**config.mk**
```make
export PLATFORM = ihp-sg13g2
export DESIGN_NAME = step_expander
export DESIGN_NICKNAME = d
export VERILOG_FILES = /design/src/rtl/step_expander.sv
export SDC_FILE = /design/constraint.sdc
export NUM_CORES = 1
export LEC_CHECK = 0
export BUFFER_PORTS_ARGS = -buffer_cell sg13g2_buf_2
export CORE_AREA = 18 18 114 136
export DETAILED_ROUTE_END_ITERATION = 10
export DIE_AREA = 0 0 132 154
export PLACE_DENSITY_LB_ADDON = 0.1
export SLEW_MARGIN = 5
export SYNTH_ARGS = -nofsm -noshare
export SYNTH_HDL_FRONTEND = slang
export SYNTH_SLANG_ARGS = --single-unit
export TNS_END_PERCENT = 1
```
**constraint.sdc**
```tcl
create_clock -name clk -period 1.59 [get_ports clk]
set_clock_uncertainty 0.05 [all_clocks]
set_input_delay 0.159 -clock clk [delete_from_list [all_inputs] [get_ports clk]]
set_output_delay 0.159 -clock clk [all_outputs]
set_load 0.005 [all_outputs]
```
**src/rtl/step_expander.sv**
```systemverilog
// Expands two-move-format steps (both faces of one axis) into single-face moves.
// Steps are buffered in a small FIFO; moves leave over a valid/ready handshake.
module step_expander #(
    parameter int DEPTH = 4,
    parameter int CNT_W = 16
) (
    input  logic             clk,
    input  logic             rst_n,
    input  logic             clear,
    input  logic [5:0]       step_in,
    input  logic             step_valid,
    output logic             step_ready,
    output logic [4:0]       move_out,
    output logic             move_valid,
    input  logic             move_ready,
    output logic [CNT_W-1:0] move_count,
    output logic             busy
);
    localparam int AW = (DEPTH > 1) ? $clog2(DEPTH) : 1;
    localparam logic [AW:0] FULL_LEVEL = (AW+1)'(DEPTH);

    typedef enum logic [1:0] {
        IDLE  = 2'd0,
        HALF0 = 2'd1,
        HALF1 = 2'd2
    } state_t;

    state_t           state_reg;
    state_t           state_next;
    logic [5:0]       fifo_mem [DEPTH];
    logic [AW-1:0]    wr_ptr_reg;
    logic [AW-1:0]    rd_ptr_reg;
    logic [AW:0]      level_reg;
    logic [5:0]       step_reg;
    logic [CNT_W-1:0] count_reg;
    logic [5:0]       head;
    logic             push;
    logic             pop;
    logic             fire;

    assign head       = fifo_mem[rd_ptr_reg];
    // Readiness depends on occupancy only, so a same-cycle pop never frees a full slot.
    assign step_ready = (level_reg != FULL_LEVEL);
    assign push       = step_valid && step_ready && !clear;
    assign pop        = (state_reg == IDLE) && (level_reg != '0) && !clear;
    assign fire       = move_valid && move_ready;
    assign busy       = (level_reg != '0) || (state_reg != IDLE);
    assign move_count = count_reg;

    always_ff @(posedge clk) begin
        if (push) begin
            fifo_mem[wr_ptr_reg] <= step_in;
        end
    end

    always_ff @(posedge clk or negedge rst_n) begin
        if (!rst_n) begin
            wr_ptr_reg <= '0;
            rd_ptr_reg <= '0;
            level_reg  <= '0;
            count_reg  <= '0;
        end else if (clear) begin
            wr_ptr_reg <= '0;
            rd_ptr_reg <= '0;
            level_reg  <= '0;
            count_reg  <= '0;
        end else begin
            if (push) begin
                wr_ptr_reg <= wr_ptr_reg + AW'(1);
            end
            if (pop) begin
                rd_ptr_reg <= rd_ptr_reg + AW'(1);
            end
            level_reg <= level_reg + (AW+1)'(push) - (AW+1)'(pop);
            if (fire) begin
                count_reg <= count_reg + CNT_W'(1);
            end
        end
    end

    // State register; the popped step is latched alongside it.
    always_ff @(posedge clk or negedge rst_n) begin
        if (!rst_n) begin
            state_reg <= IDLE;
            step_reg  <= '0;
        end else if (clear) begin
            state_reg <= IDLE;
            step_reg  <= '0;
        end else begin
            state_reg <= state_next;
            if (pop) begin
                step_reg <= head;
            end
        end
    end

    always_comb begin
        state_next = state_reg;
        case (state_reg)
            IDLE: begin
                if (pop) begin
                    if (head[1:0] != 2'b00) begin
                        state_next = HALF0;
                    end else if (head[3:2] != 2'b00) begin
                        state_next = HALF1;
                    end
                end
            end
            HALF0: begin
                if (fire) begin
                    state_next = (step_reg[3:2] != 2'b00) ? HALF1 : IDLE;
                end
            end
            HALF1: begin
                if (fire) begin
                    state_next = IDLE;
                end
            end
            default: state_next = IDLE;
        endcase
    end

    // Moves are decoded from the held step, so move_out is stable under backpressure.
    always_comb begin
        move_valid = 1'b0;
        move_out   = '0;
        case (state_reg)
            HALF0: begin
                move_valid = 1'b1;
                move_out   = {step_reg[5:4], 1'b0, step_reg[1:0]};
            end
            HALF1: begin
                move_valid = 1'b1;
                move_out   = {step_reg[5:4], 1'b1, step_reg[3:2]};
            end
            default: begin
                move_valid = 1'b0;
                move_out   = '0;
            end
        endcase
    end

endmodule

```
== After elaboration in Yosys (flattened, before gate mapping) ==
Memory sizes are Yosys's and may differ from the RTL's.
Index checks and enable logic that the tools add are counted.

* Bits in registers: 31
* Bits in latches: 0
* RAM bits: 24
* Bits in read-only memories: 0
* Memories kept: 1

* Add/sub/neg operators: 5
* $mul: 0
* Divide/modulo/power cells: 0
* Order comparisons: 0
* Equal/unequal tests: 7
* Shifts and indexed selects: 0
* Mux-type cells: 21
* Bitwise gates (word level): 0
* Reduce and logical (&&, ||, !) cells: 18

{| class="wikitable"
|+ Memory list
! memory !! words !! width !! read ports !! clocked after Yosys merged registers in !! wr ports !! line !! source
|-
| fifo_mem || 4 || 6 || 1 || 0 || 1 || 30 || <nowiki>logic [5:0] fifo_mem [DEPTH];</nowiki>
|}

{| class="wikitable"
|+ Operator list
! kind !! count
|-
| 16-bit two-way mux || 2
|-
| 2-bit two-way mux || 11
|-
| 16-bit by 1-bit adder with 16-bit output, second input constant || 1
|-
| 2-bit nonzero test || 7
|-
| 6-bit two-way mux || 2
|-
| 3-bit != test, second input constant || 4
|-
| 5-bit case mux with 2 select lines || 1
|-
| 2-bit case mux with 3 select lines || 1
|-
| 1-bit logical AND || 5
|-
| 2-bit by 1-bit adder with 2-bit output, second input constant || 2
|-
| 4-bit by 2-bit != test with 1-bit output, second input constant || 1
|-
| 4-bit AND reduction || 1
|-
| 3-bit by 1-bit adder with 3-bit output || 1
|-
| 1-bit two-way mux || 3
|-
| 3-bit two-way mux || 1
|-
| 3-bit nonzero test || 1
|-
| 3-bit by 1-bit subtractor with 3-bit output || 1
|-
| 2-bit by 1-bit equality test with 1-bit output, second input constant || 1
|-
| 2-bit equality test, second input constant || 1
|-
| 2-bit zero test || 1
|-
| 2-bit OR reduction || 1
|-
| 1-bit zero test || 1
|-
| 1-bit logical OR || 1
|}

== Longest topological paths before layout ==
Gate-level depths: netlist of the first run.

* Depth after elaboration: 7
* Gate-level depth with buffers: 7

== Worst setup path after synthesis of the first run ==
OpenSTA, ideal clock, no wires.

* Path type: reg-to-reg
* Start: reg state_reg[0]
* End: reg count_reg[15], in the netlist move_count[15]
* Arrival: 1.016 ns
* Required time: 1.415 ns
* Path slack: 0.399 ns
* Cell stages (with the launch flop): 7
* Buffers on the path: 1
* Path through: dfrbpq_1 -> buf_8 -> xnor2_1 -> nor3_1 -> nand4_1 -> xnor2_1 -> nor2b_1

* Longest elaborated chain between the ends: 5

{| class="wikitable"
|+ RTL lines
! element !! line !! source
|-
| start: declaration || 28 || <nowiki>state_t state_reg;</nowiki>
|-
| start signal: assignment || 90 || <nowiki>state_reg <= state_next;</nowiki>
|-
| 2-bit equality test / 2-bit by 1-bit equality test with 1-bit output (equally long branches) || 127 || <nowiki>case (state_reg)</nowiki>
|-
| 2-bit OR reduction (no source line) (*) || -- ||
|-
| 1-bit two-way mux (*) || 127 ||
|-
| 1-bit logical AND (*) || 46 || <nowiki>assign fire = move_valid && move_ready;</nowiki>
|-
| 2-bit nonzero test (no source line) (*) || -- ||
|-
| end signal: assignment || 76 || <nowiki>count_reg <= count_reg + CNT_W'(1);</nowiki>
|-
| end: declaration || 35 || <nowiki>logic [CNT_W-1:0] count_reg;</nowiki>
|}

Every way passes the cells marked *; elsewhere a longest branch is shown, timed or not.
A chain may end at the register's enable or synchronous reset.

== Final worst setup path of the first run ==
* Start: reg level_reg[0]
* End: mem fifo_mem[0][5]

* Longest elaborated chain between the ends: 5

{| class="wikitable"
|+ RTL lines
! element !! line !! source
|-
| start: declaration || 33 || <nowiki>logic [AW:0] level_reg;</nowiki>
|-
| start signal: assignment || 74 || <nowiki>level_reg <= level_reg + (AW+1)'(push) - (AW+1)'(pop);</nowiki>
|-
| 3-bit != test || 43 || <nowiki>assign step_ready = (level_reg != FULL_LEVEL);</nowiki>
|-
| 1-bit logical AND (2 in a row) || 44 || <nowiki>assign push = step_valid && step_ready && !clear;</nowiki>
|-
| 1-bit two-way mux || 51 || <nowiki>if (push) begin</nowiki>
|-
| 1-bit two-way mux (implied by the code) || 52 || <nowiki>fifo_mem[wr_ptr_reg] <= step_in;</nowiki>
|-
| end: declaration || 30 ||
|}

No other way between the ends.

==> results of run 1 <==
[placed cells by master (no fill, tap or decap)]
master / instances
nand2_1: 16
buf_1: 17
xnor2_1: 11
xor2_1: 10
and2_1: 1
nand3_1: 5
or2_1: 3
nor2b_1: 6
inv_1: 10
mux4_1: 6
or3_2: 1
a21oi_1: 4
dfrbpq_1: 55
nor4_1: 3
nor4_2: 4
o21ai_1: 11
nand4_1: 7
nor3_1: 6
buf_4: 9
or4_1: 1
a22oi_1: 4
tiehi: 24
nand2b_1: 6
nor2_1: 28
mux2_1: 25
buf_2: 35
a221oi_1: 1
nor2_2: 1
[worst max path at each step]
stage | endpoint | slack [ns] | cells past startpoint
after detailed placement | fifo_mem[0][5] | 0.20 | 4
final | fifo_mem[0][5] | 0.18 | 4
after global placement | move_count[15] | 0.20 | 6
after global routing | fifo_mem[0][4] | 0.08 | 4
after CTS | fifo_mem[0][5] | 0.18 | 4
after floorplan | move_count[15] | 0.40 | 6
[logic make-up (layout without fill, tap and decap cells)]
group                  Yosys count  after routing  share of synthesized area
AO/OA/AOI/OAI                   20             20                     0.0402
XOR/XNOR                        21             21                     0.0631
buffers and inverters           20             71                     0.0308
flip-flops                      55             55                      0.558
multiplexers                    31             31                      0.141
other                            1             24                    0.00150
AND/OR/NAND/NOR                 88             88                      0.166
[layer usage]
| metal | routed length, um | share of wire |
|---|---|---|
| Metal5 | 6 | 0.00080 |
| Metal4 | 148 | 0.020 |
| Metal3 | 3260 | 0.44 |
| Metal2 | 4070 | 0.54 |
[cell usage after synthesis, drive strengths merged, types with 7 or more instances]
master,instances,share of area
xnor2,11,0.033
buf,11,0.021
nand2,16,0.024
nand4,7,0.016
dfrbpq,55,0.56
nor4,7,0.025
xor2,10,0.030
nor2,29,0.044
o21ai,11,0.021
inv,9,0.010
mux2,25,0.094
[report_power, final]
group	total (mW)	internal, mW	switching (mW)
registers	2.39	2.25	0.144
clock network	0.493	0.211	0.282
logic	0.659	0.379	0.279
[area by class of cell]
type | count | area share
timing repair buffer | 52 | 0.0805
multi-input combinational | 160 | 0.362
sequential | 55 | 0.492
clock inverter | 1 | 0.000994
tie | 24 | 0.0318
clock buffer | 9 | 0.0239
inverter | 9 | 0.00895
==> flow_metrics.env, run 1 <==
export IMPL_stdcell_area_um2=5480
export IMPL_reg2reg_depth=4
export IMPL_final_hold_violation_count=0
export IMPL_cts_sinks=55
export IMPL_ant_nets=0
export IMPL_clkLatencyLatePin_ns=0.24
export IMPL_r2r_slack_ns=0.18
export IMPL_multi_input_area_um2=1980
export IMPL_arrival_ns=1.48
export IMPL_hp_class="in2reg"
export IMPL_final_nets=322
export IMPL_dp_cells=300
export IMPL_period_share=0.884
export IMPL_hold_buffers=0
export IMPL_metal4_usage=0
export IMPL_routed_via_count=1884
export IMPL_grt_max_degree=9
export IMPL_final_core_util=0.506
export IMPL_wl_per_cell_um=24.2
export IMPL_cts_buffers=9
export IMPL_syn_area_per_cell_um2=20.5
export IMPL_hold_ws_ns=0.0738
export IMPL_setup_tns_ns=0
export IMPL_busiest_layer="Metal2"
export IMPL_drt_initial_drc_count=92
export IMPL_reg2reg_from="level_reg[0]"
export IMPL_hp_start="clear"
export IMPL_worst_r2r_endpoint="fifo_mem[0][5]"
export IMPL_taps=0
export IMPL_p_total_mw=3.54
export IMPL_track_usage=0.0536
export IMPL_grt_pass1_vias=1933
export IMPL_cp_max_fo=7
export IMPL_htree_levels=3
export IMPL_fin_cells=310
export IMPL_finalWorstSetupSlack_ns=0.185
export IMPL_core_area_um2=10800
export IMPL_max_vdd_ir_drop_mv=6.22
export IMPL_synth_main_ff_cell="dfrbpq_1"
export IMPL_dieWidth_um=132
export IMPL_antenna_found_initial=0
export IMPL_drt_pass1_iterations=4
export IMPL_setup_violations=0
export IMPL_clockRootBuffer="buf_4"
export IMPL_critPathLaunchType="register"
export IMPL_cp_cell_sequence="or2_1 > o21ai_1 > nor4_2 > mux2_1"
export IMPL_place_ws_ns=0.200
export IMPL_drc=0
export IMPL_relSlewSlack=0.824
export IMPL_crit_start="level_reg[0]"
export IMPL_worstHoldPathCells=2
export IMPL_die_area_um2=20300
export IMPL_powerDensity_nw_per_um2=647
export IMPL_ios=35
export IMPL_grt_pass1_wl_um=11900
export IMPL_path_clk_slew_ns=0.05
export IMPL_seq_area_um2=2690
export IMPL_criticalPathCategory="reg2reg"
export IMPL_dp_hpwl_um=5730
export IMPL_use_metal3=0.0803
export IMPL_cp_end_kind="register"
export IMPL_p_leak_nw=358
export IMPL_tightestPinTransition_ns=0.441
export IMPL_ys_ff_latch=55
export IMPL_synth_cell_types=28
export IMPL_cts_tree="built"
export IMPL_place_congestion=0.463
export IMPL_area_delta_synth_final_pct=13.3
export IMPL_die_y_um=154
export IMPL_status="completed"
export IMPL_dpl_cell_area_um2=5340
export IMPL_yosysSeqAreaShare=0.558
export IMPL_initial_core_util=0.446
export IMPL_use_metal2=0.142
export IMPL_rows=30
export IMPL_post_cts_resized=0
export IMPL_drv_slew=0
export IMPL_cap_violations=0
export IMPL_grt_overflow=0
export IMPL_crit_family="simple AND/OR/NAND/NOR gates"
export IMPL_ys_warnings_count=1
export IMPL_crit_buf_inv=0
export IMPL_syn_area_um2=4830
export IMPL_largest_register_ffs=24
export IMPL_portBuffers=34
export IMPL_antenna_cells=0
export IMPL_clockBufferDepth=2
export IMPL_cts_setup_buffers=0
export IMPL_worstPathRequired_ns=1.66
export IMPL_max_freq_ghz=0.712
export IMPL_final_layout_size_suffix_gt1_frac=0.161
export IMPL_post_drt_via_cell_ratio=6.08
export IMPL_syn_instance_count=236
export IMPL_rsz0062_at_grt="false"
export IMPL_drv_fanout=0
export IMPL_min_to="rd_ptr_reg[1]"
export IMPL_n_fill_cell=621
export IMPL_slowest_stage="nor4_2"
export IMPL_cpPeakStageDelay_ns=0.41
export IMPL_drt_wl_total_um=7490
export IMPL_min_period_ns=1.41
(Power assumes the default switching activity.)
==> run 2, diff against run 1 <==
Settings changed: ABC_AREA from default to 1.
==> flow_metrics.env, run 2 <==
export IMPL_cts_sinks=55
export IMPL_drt_metal2_wl_um=4560
export IMPL_fin_cells=395
export IMPL_die_area_um2=20300
export IMPL_arrival_ns=1.54
export IMPL_min_period_ns=1.46
export IMPL_yosys_top_cells_count="dfrbpq_1, nand2_1, o21ai_1, inv_1, nor2_1"
export IMPL_place_congestion=0.462
export IMPL_dpl_cell_area_um2=5390
export IMPL_track_usage=0.0581
export IMPL_drv_slew=0
export IMPL_grt_max_degree=9
export IMPL_drt_initial_drc_count=106
export IMPL_htree_levels=3
export IMPL_taps=0
export IMPL_cp_max_fo=4
export IMPL_syn_area_um2=4850
export IMPL_finalWorstSetupSlack_ns=0.128
export IMPL_antenna_cells=0
export IMPL_core_area_um2=10800
export IMPL_ys_warnings_count=1
export IMPL_dp_hpwl_um=6180
export IMPL_die_y_um=154
export IMPL_p_leak_nw=350
export IMPL_portBuffers=34
export IMPL_dp_cells=385
export IMPL_yosysSeqAreaShare=0.556
export IMPL_drt_pass1_iterations=4
export IMPL_worstPathRequired_ns=1.67
export IMPL_final_nets=407
export IMPL_area_delta_synth_final_pct=14.2
export IMPL_post_drt_via_cell_ratio=5.36
export IMPL_final_core_util=0.511
export IMPL_yosys_top_cells_area="dfrbpq_1, o21ai_1, nand2_1"
export IMPL_yosysTopAreaCellShare=0.556
export IMPL_cts_tree="built"
export IMPL_routed_top_layer="Metal4"
export IMPL_synth_cell_types=21
export IMPL_powerDensity_nw_per_um2=708
export IMPL_place_ws_ns=0.149
export IMPL_routed_via_count=2116
export IMPL_clockBufferDepth=2
export IMPL_drv_fanout=0
export IMPL_cts_setup_buffers=0
export IMPL_hp_class="in2reg"
export IMPL_clkLatencyLatePin_ns=0.24
export IMPL_synth_top_cell_by_area="dfrbpq_1"
export IMPL_path_clk_slew_ns=0.05
export IMPL_syn_instance_count=319
export IMPL_layout_commonest_cell="dfrbpq_1"
export IMPL_wl_per_cell_um=20.1
export IMPL_initial_core_util=0.447
export IMPL_grt_pass1_wl_um=13300
export IMPL_syn_area_per_cell_um2=15.2
export IMPL_dieWidth_um=132
export IMPL_final_layout_size_suffix_gt1_frac=0.162
export IMPL_ios=35
export IMPL_layout_common_cells="dfrbpq_1, nand2_1, o21ai_1"
export IMPL_cts_buffers=9
export IMPL_grt_pass1_vias=2258
export IMPL_criticalPathCategory="reg2reg"
export IMPL_tightestPinTransition_ns=0.265
export IMPL_synth_most_common_cell="dfrbpq_1"
export IMPL_p_total_mw=3.92
export IMPL_critPathLaunchType="register"
export IMPL_stdcell_area_um2=5530
export IMPL_drc=0
export IMPL_final_hold_violation_count=0
export IMPL_setup_violations=0
export IMPL_clockRootBuffer="buf_4"
export IMPL_wl_metal4_um=68
export IMPL_grt_overflow=0
export IMPL_max_vdd_ir_drop_mv=7.72
export IMPL_drt_wl_total_um=7950
export IMPL_max_freq_ghz=0.684
export IMPL_antenna_found_initial=0
export IMPL_ant_nets=0
export IMPL_period_share=0.920
export IMPL_largest_register_ffs=24
export IMPL_status="completed"
export IMPL_rows=30
export IMPL_ys_ff_latch=55
export IMPL_cp_end_kind="register"
export IMPL_relSlewSlack=0.894
export IMPL_rsz0062_at_grt="true"
export IMPL_cap_violations=0
export IMPL_metal3_length_um=3320
export IMPL_synth_main_ff_cell="dfrbpq_1"
## run 2: changes by cell type after synthesis, moves of 9 or more
cell / previous run / this run
a21oi_1: 4 / 19
inv_1: 9 / 44
mux2_1: 25 / 0
nand2_1: 16 / 53
nor3_1: 6 / 17
o21ai_1: 11 / 50
xnor2_1: 11 / 1
xor2_1: 10 / 1
## run 2: power by group
| part | switching (mW) | internal [mW] |
|---|---|---|
| clock | 0.290 | 0.211 |
| sequential | 0.157 | 2.40 |
| combinational | 0.513 | 0.347 |
## run 2: layout make-up
type | count | area (um^2)
Fill cell | 646 | 5300
Multi-Input combinational cell | 207 | 1820
Sequential cell | 55 | 2690
Tie cell | 24 | 174
Clock buffer | 9 | 131
Timing Repair Buffer | 53 | 452
Inverter | 46 | 254
Clock inverter | 1 | 5.44
## run 2: critical path: stages (launching register included)
cell,delay [ns]
dfrbpq_1,0.22
nand2_2,0.08
nor3_2,0.10
nand3_1,0.16
nor3_2,0.11
nand3_1,0.18
nor2_2,0.12
nand2_2,0.08
nor2_2,0.08
nand3_1,0.08
nor2b_1,0.08
## run 2: what timing repair did
item	CTS	global route
resized for setup	0	1
hold buffers	0	0
hold endpoints to repair	0	0
setup endpoints to repair	0	2
## run 2: worst paths after layout
path,start,endpoint,slack [ns],cells past startpoint
worst min-delay path,step_in[2],fifo_mem[1][2],0.11,3
min in group asynchronous,rst_n,step_reg[0],0.12,1
worst max register to register,move_count[0],move_count[15],0.13,10
worst min register to register,step_reg[4],step_reg[4],0.24,2
max in group asynchronous,rst_n,move_count[14],0.91,3
worst max-delay path,move_count[0],move_count[15],0.13,10
## run 2: routing by layer
| layer | global-route usage | vias up |
|---|---|---|
| Metal3 | 0.0876 | 8 |
| Metal4 | 0 | 0 |
| Metal5 | 0 | - |
| Metal1 | - | 1206 |
| Metal2 | 0.153 | 902 |
## run 2: stage by stage
stage / TNS (ns) / hold slack (ns)
6_report: 0 / 0.107
4_1_cts: 0 / 0.0986
3_3_place_gp: 0 / 0.230
2_1_floorplan: 0 / 0.206
5_1_grt: -0.00511 / 0.0892
3_5_place_dp: 0 / 0.231
## run 2: logic make-up (layout without fill, tap and decap cells)
group / count (synthesis) / count (layout) / synth area share
AOI/OAI and AO/OA: 72 / 72 / 0.137
xor gates and xnor gates: 2 / 2 / 0.00599
buffers and inverters: 56 / 109 / 0.0674
DFF: 55 / 55 / 0.556
other: 1 / 24 / 0.00150
and+or+nand+nor: 133 / 133 / 0.232
==> run 3, diff against run 2 <==
Settings changed: BUFFER_PORTS_ARGS -buffer_cell sg13g2_buf_2 to default, DONT_BUFFER_PORTS from default to 1.
==> flow_metrics.env, run 3 (synthesized netlist as in run 2, its figures left out) <==
export IMPL_status="completed"
export IMPL_drv_slew=0
export IMPL_final_layout_size_suffix_gt1_frac=0.0877
export IMPL_setup_violations=0
export IMPL_clkLatencyLatePin_ns=0.24
export IMPL_path_clk_slew_ns=0.05
export IMPL_cap_violations=0
export IMPL_criticalPathCategory="reg2reg"
export IMPL_clockRootBuffer="buf_4"
export IMPL_layout_common_cells="nand2_1, dfrbpq_1, o21ai_1"
export IMPL_fin_cells=365
export IMPL_hold_ws_ns=0.0106
export IMPL_place_ws_ns=0.117
export IMPL_routed_via_count=2086
export IMPL_seq_area_um2=2700
export IMPL_arrival_ns=1.52
export IMPL_track_usage=0.0560
export IMPL_grt_overflow=0
export IMPL_dieWidth_um=132
export IMPL_p_leak_nw=359
export IMPL_die_y_um=154
export IMPL_n_fill_cell=673
export IMPL_multi_input_area_um2=1820
export IMPL_final_nets=377
export IMPL_die_area_um2=20300
export IMPL_setup_tns_ns=0
export IMPL_relSlewSlack=0.894
export IMPL_portBuffers=0
export IMPL_reg2reg_depth=11
export IMPL_ios=35
export IMPL_drt_wl_total_um=7970
export IMPL_max_vdd_ir_drop_mv=5.88
export IMPL_drv_fanout=0
export IMPL_taps=0
export IMPL_final_core_util=0.487
export IMPL_worstHoldPathCells=3
export IMPL_area_delta_synth_final_pct=8.91
export IMPL_final_hold_violation_count=0
export IMPL_wl_per_cell_um=21.8
export IMPL_cp_max_fo=3
export IMPL_grt_pass1_wl_um=12700
export IMPL_grt_max_degree=32
export IMPL_cts_sinks=55
export IMPL_cts_buffers=9
export IMPL_finalWorstSetupSlack_ns=0.142
export IMPL_powerDensity_nw_per_um2=733
export IMPL_htree_levels=3
export IMPL_cp_end_kind="register"
export IMPL_critPathLaunchType="register"
export IMPL_largest_register_ffs=24
export IMPL_max_freq_ghz=0.691
export IMPL_min_period_ns=1.45
export IMPL_period_share=0.911
export IMPL_hp_class="in2reg"
export IMPL_ant_nets=0
export IMPL_rows=30
export IMPL_post_drt_via_cell_ratio=5.72
export IMPL_clockBufferDepth=2
export IMPL_cts_tree="built"
export IMPL_dp_cells=344
export IMPL_initial_core_util=0.447
export IMPL_drt_pass1_iterations=4
export IMPL_drc=0
export IMPL_place_congestion=0.454
export IMPL_antenna_cells=0
export IMPL_dp_hpwl_um=5820
export IMPL_drt_initial_drc_count=113
export IMPL_grt_pass1_vias=2122
export IMPL_core_area_um2=10800
export IMPL_antenna_found_initial=0
export IMPL_tightestPinTransition_ns=0.266
export IMPL_worstPathRequired_ns=1.66
==> run 3: cell count changes in the layout (fill, tap and decap cells not counted), sizes merged <==
cell	before	now
dlygate4sd3	0	2
buf	62	30
==> run 3: path summary, 6_finish.rpt <==
| path | startpoint | endpoint | slack [ns] |
|---|---|---|---|
| worst max-delay path | move_count[2] | move_count[15] | 0.14 |
| worst min-delay path | clear | state_reg[0] | 0.01 |
| worst max register to register | move_count[2] | move_count[15] | 0.14 |
| worst min register to register | step_reg[5] | step_reg[5] | 0.24 |
| max in group asynchronous | rst_n | move_count[3] | 0.41 |
| min in group asynchronous | rst_n | move_count[7] | 0.51 |
==> run 3: through the flow <==
stage / area [um^2] / power [mW]
floorplan: 5010 / 3.17
global placement: 5030 / 3.37
detailed placement: 5030 / 3.38
CTS: 5200 / 3.90
global route: 5280 / 4.10
finish: 5280 / 3.87
==> run 3: power by group <==
| group | switching (mW) | internal (mW) |
|---|---|---|
| sequential | 0.153 | 2.40 |
| combinational | 0.505 | 0.310 |
| clock | 0.290 | 0.211 |
| total | 0.948 | 2.92 |
==> run 3: routing by layer <==
metal,track usage,vias to the layer above,part of all wire,wire length [um]
Metal1,-,1139,-,-
Metal2,0.148,924,0.55,4400
Metal3,0.0839,23,0.43,3410
Metal4,0,0,0.020,157
Metal5,0,-,0,0
==> run 3: layout make-up <==
class / count / share of cell area
Timing Repair Buffer: 23 / 0.0375
Sequential cell: 55 / 0.511
Inverter: 46 / 0.0481
Clock buffer: 9 / 0.0248
Multi-Input combinational cell: 207 / 0.344
Tie cell: 24 / 0.0330
Clock inverter: 1 / 0.00103
==> run 3: what timing repair did <==
item,CTS,global route
gates resized for setup,0,2
hold buffers,2,0
hold endpoints to repair,45,0
setup endpoints to repair,0,3
setup buffers,0,2
==> run 3: critical path, stage by stage (launching register included) <==
cell	delay, ns
dfrbpq_1	0.21
inv_1	0.06
nor3_2	0.12
nand3_1	0.17
nor3_2	0.12
nand3_1	0.10
buf_4	0.11
nor2_2	0.08
nand2_2	0.08
nor2_2	0.08
nand3_1	0.08
nor2b_1	0.08
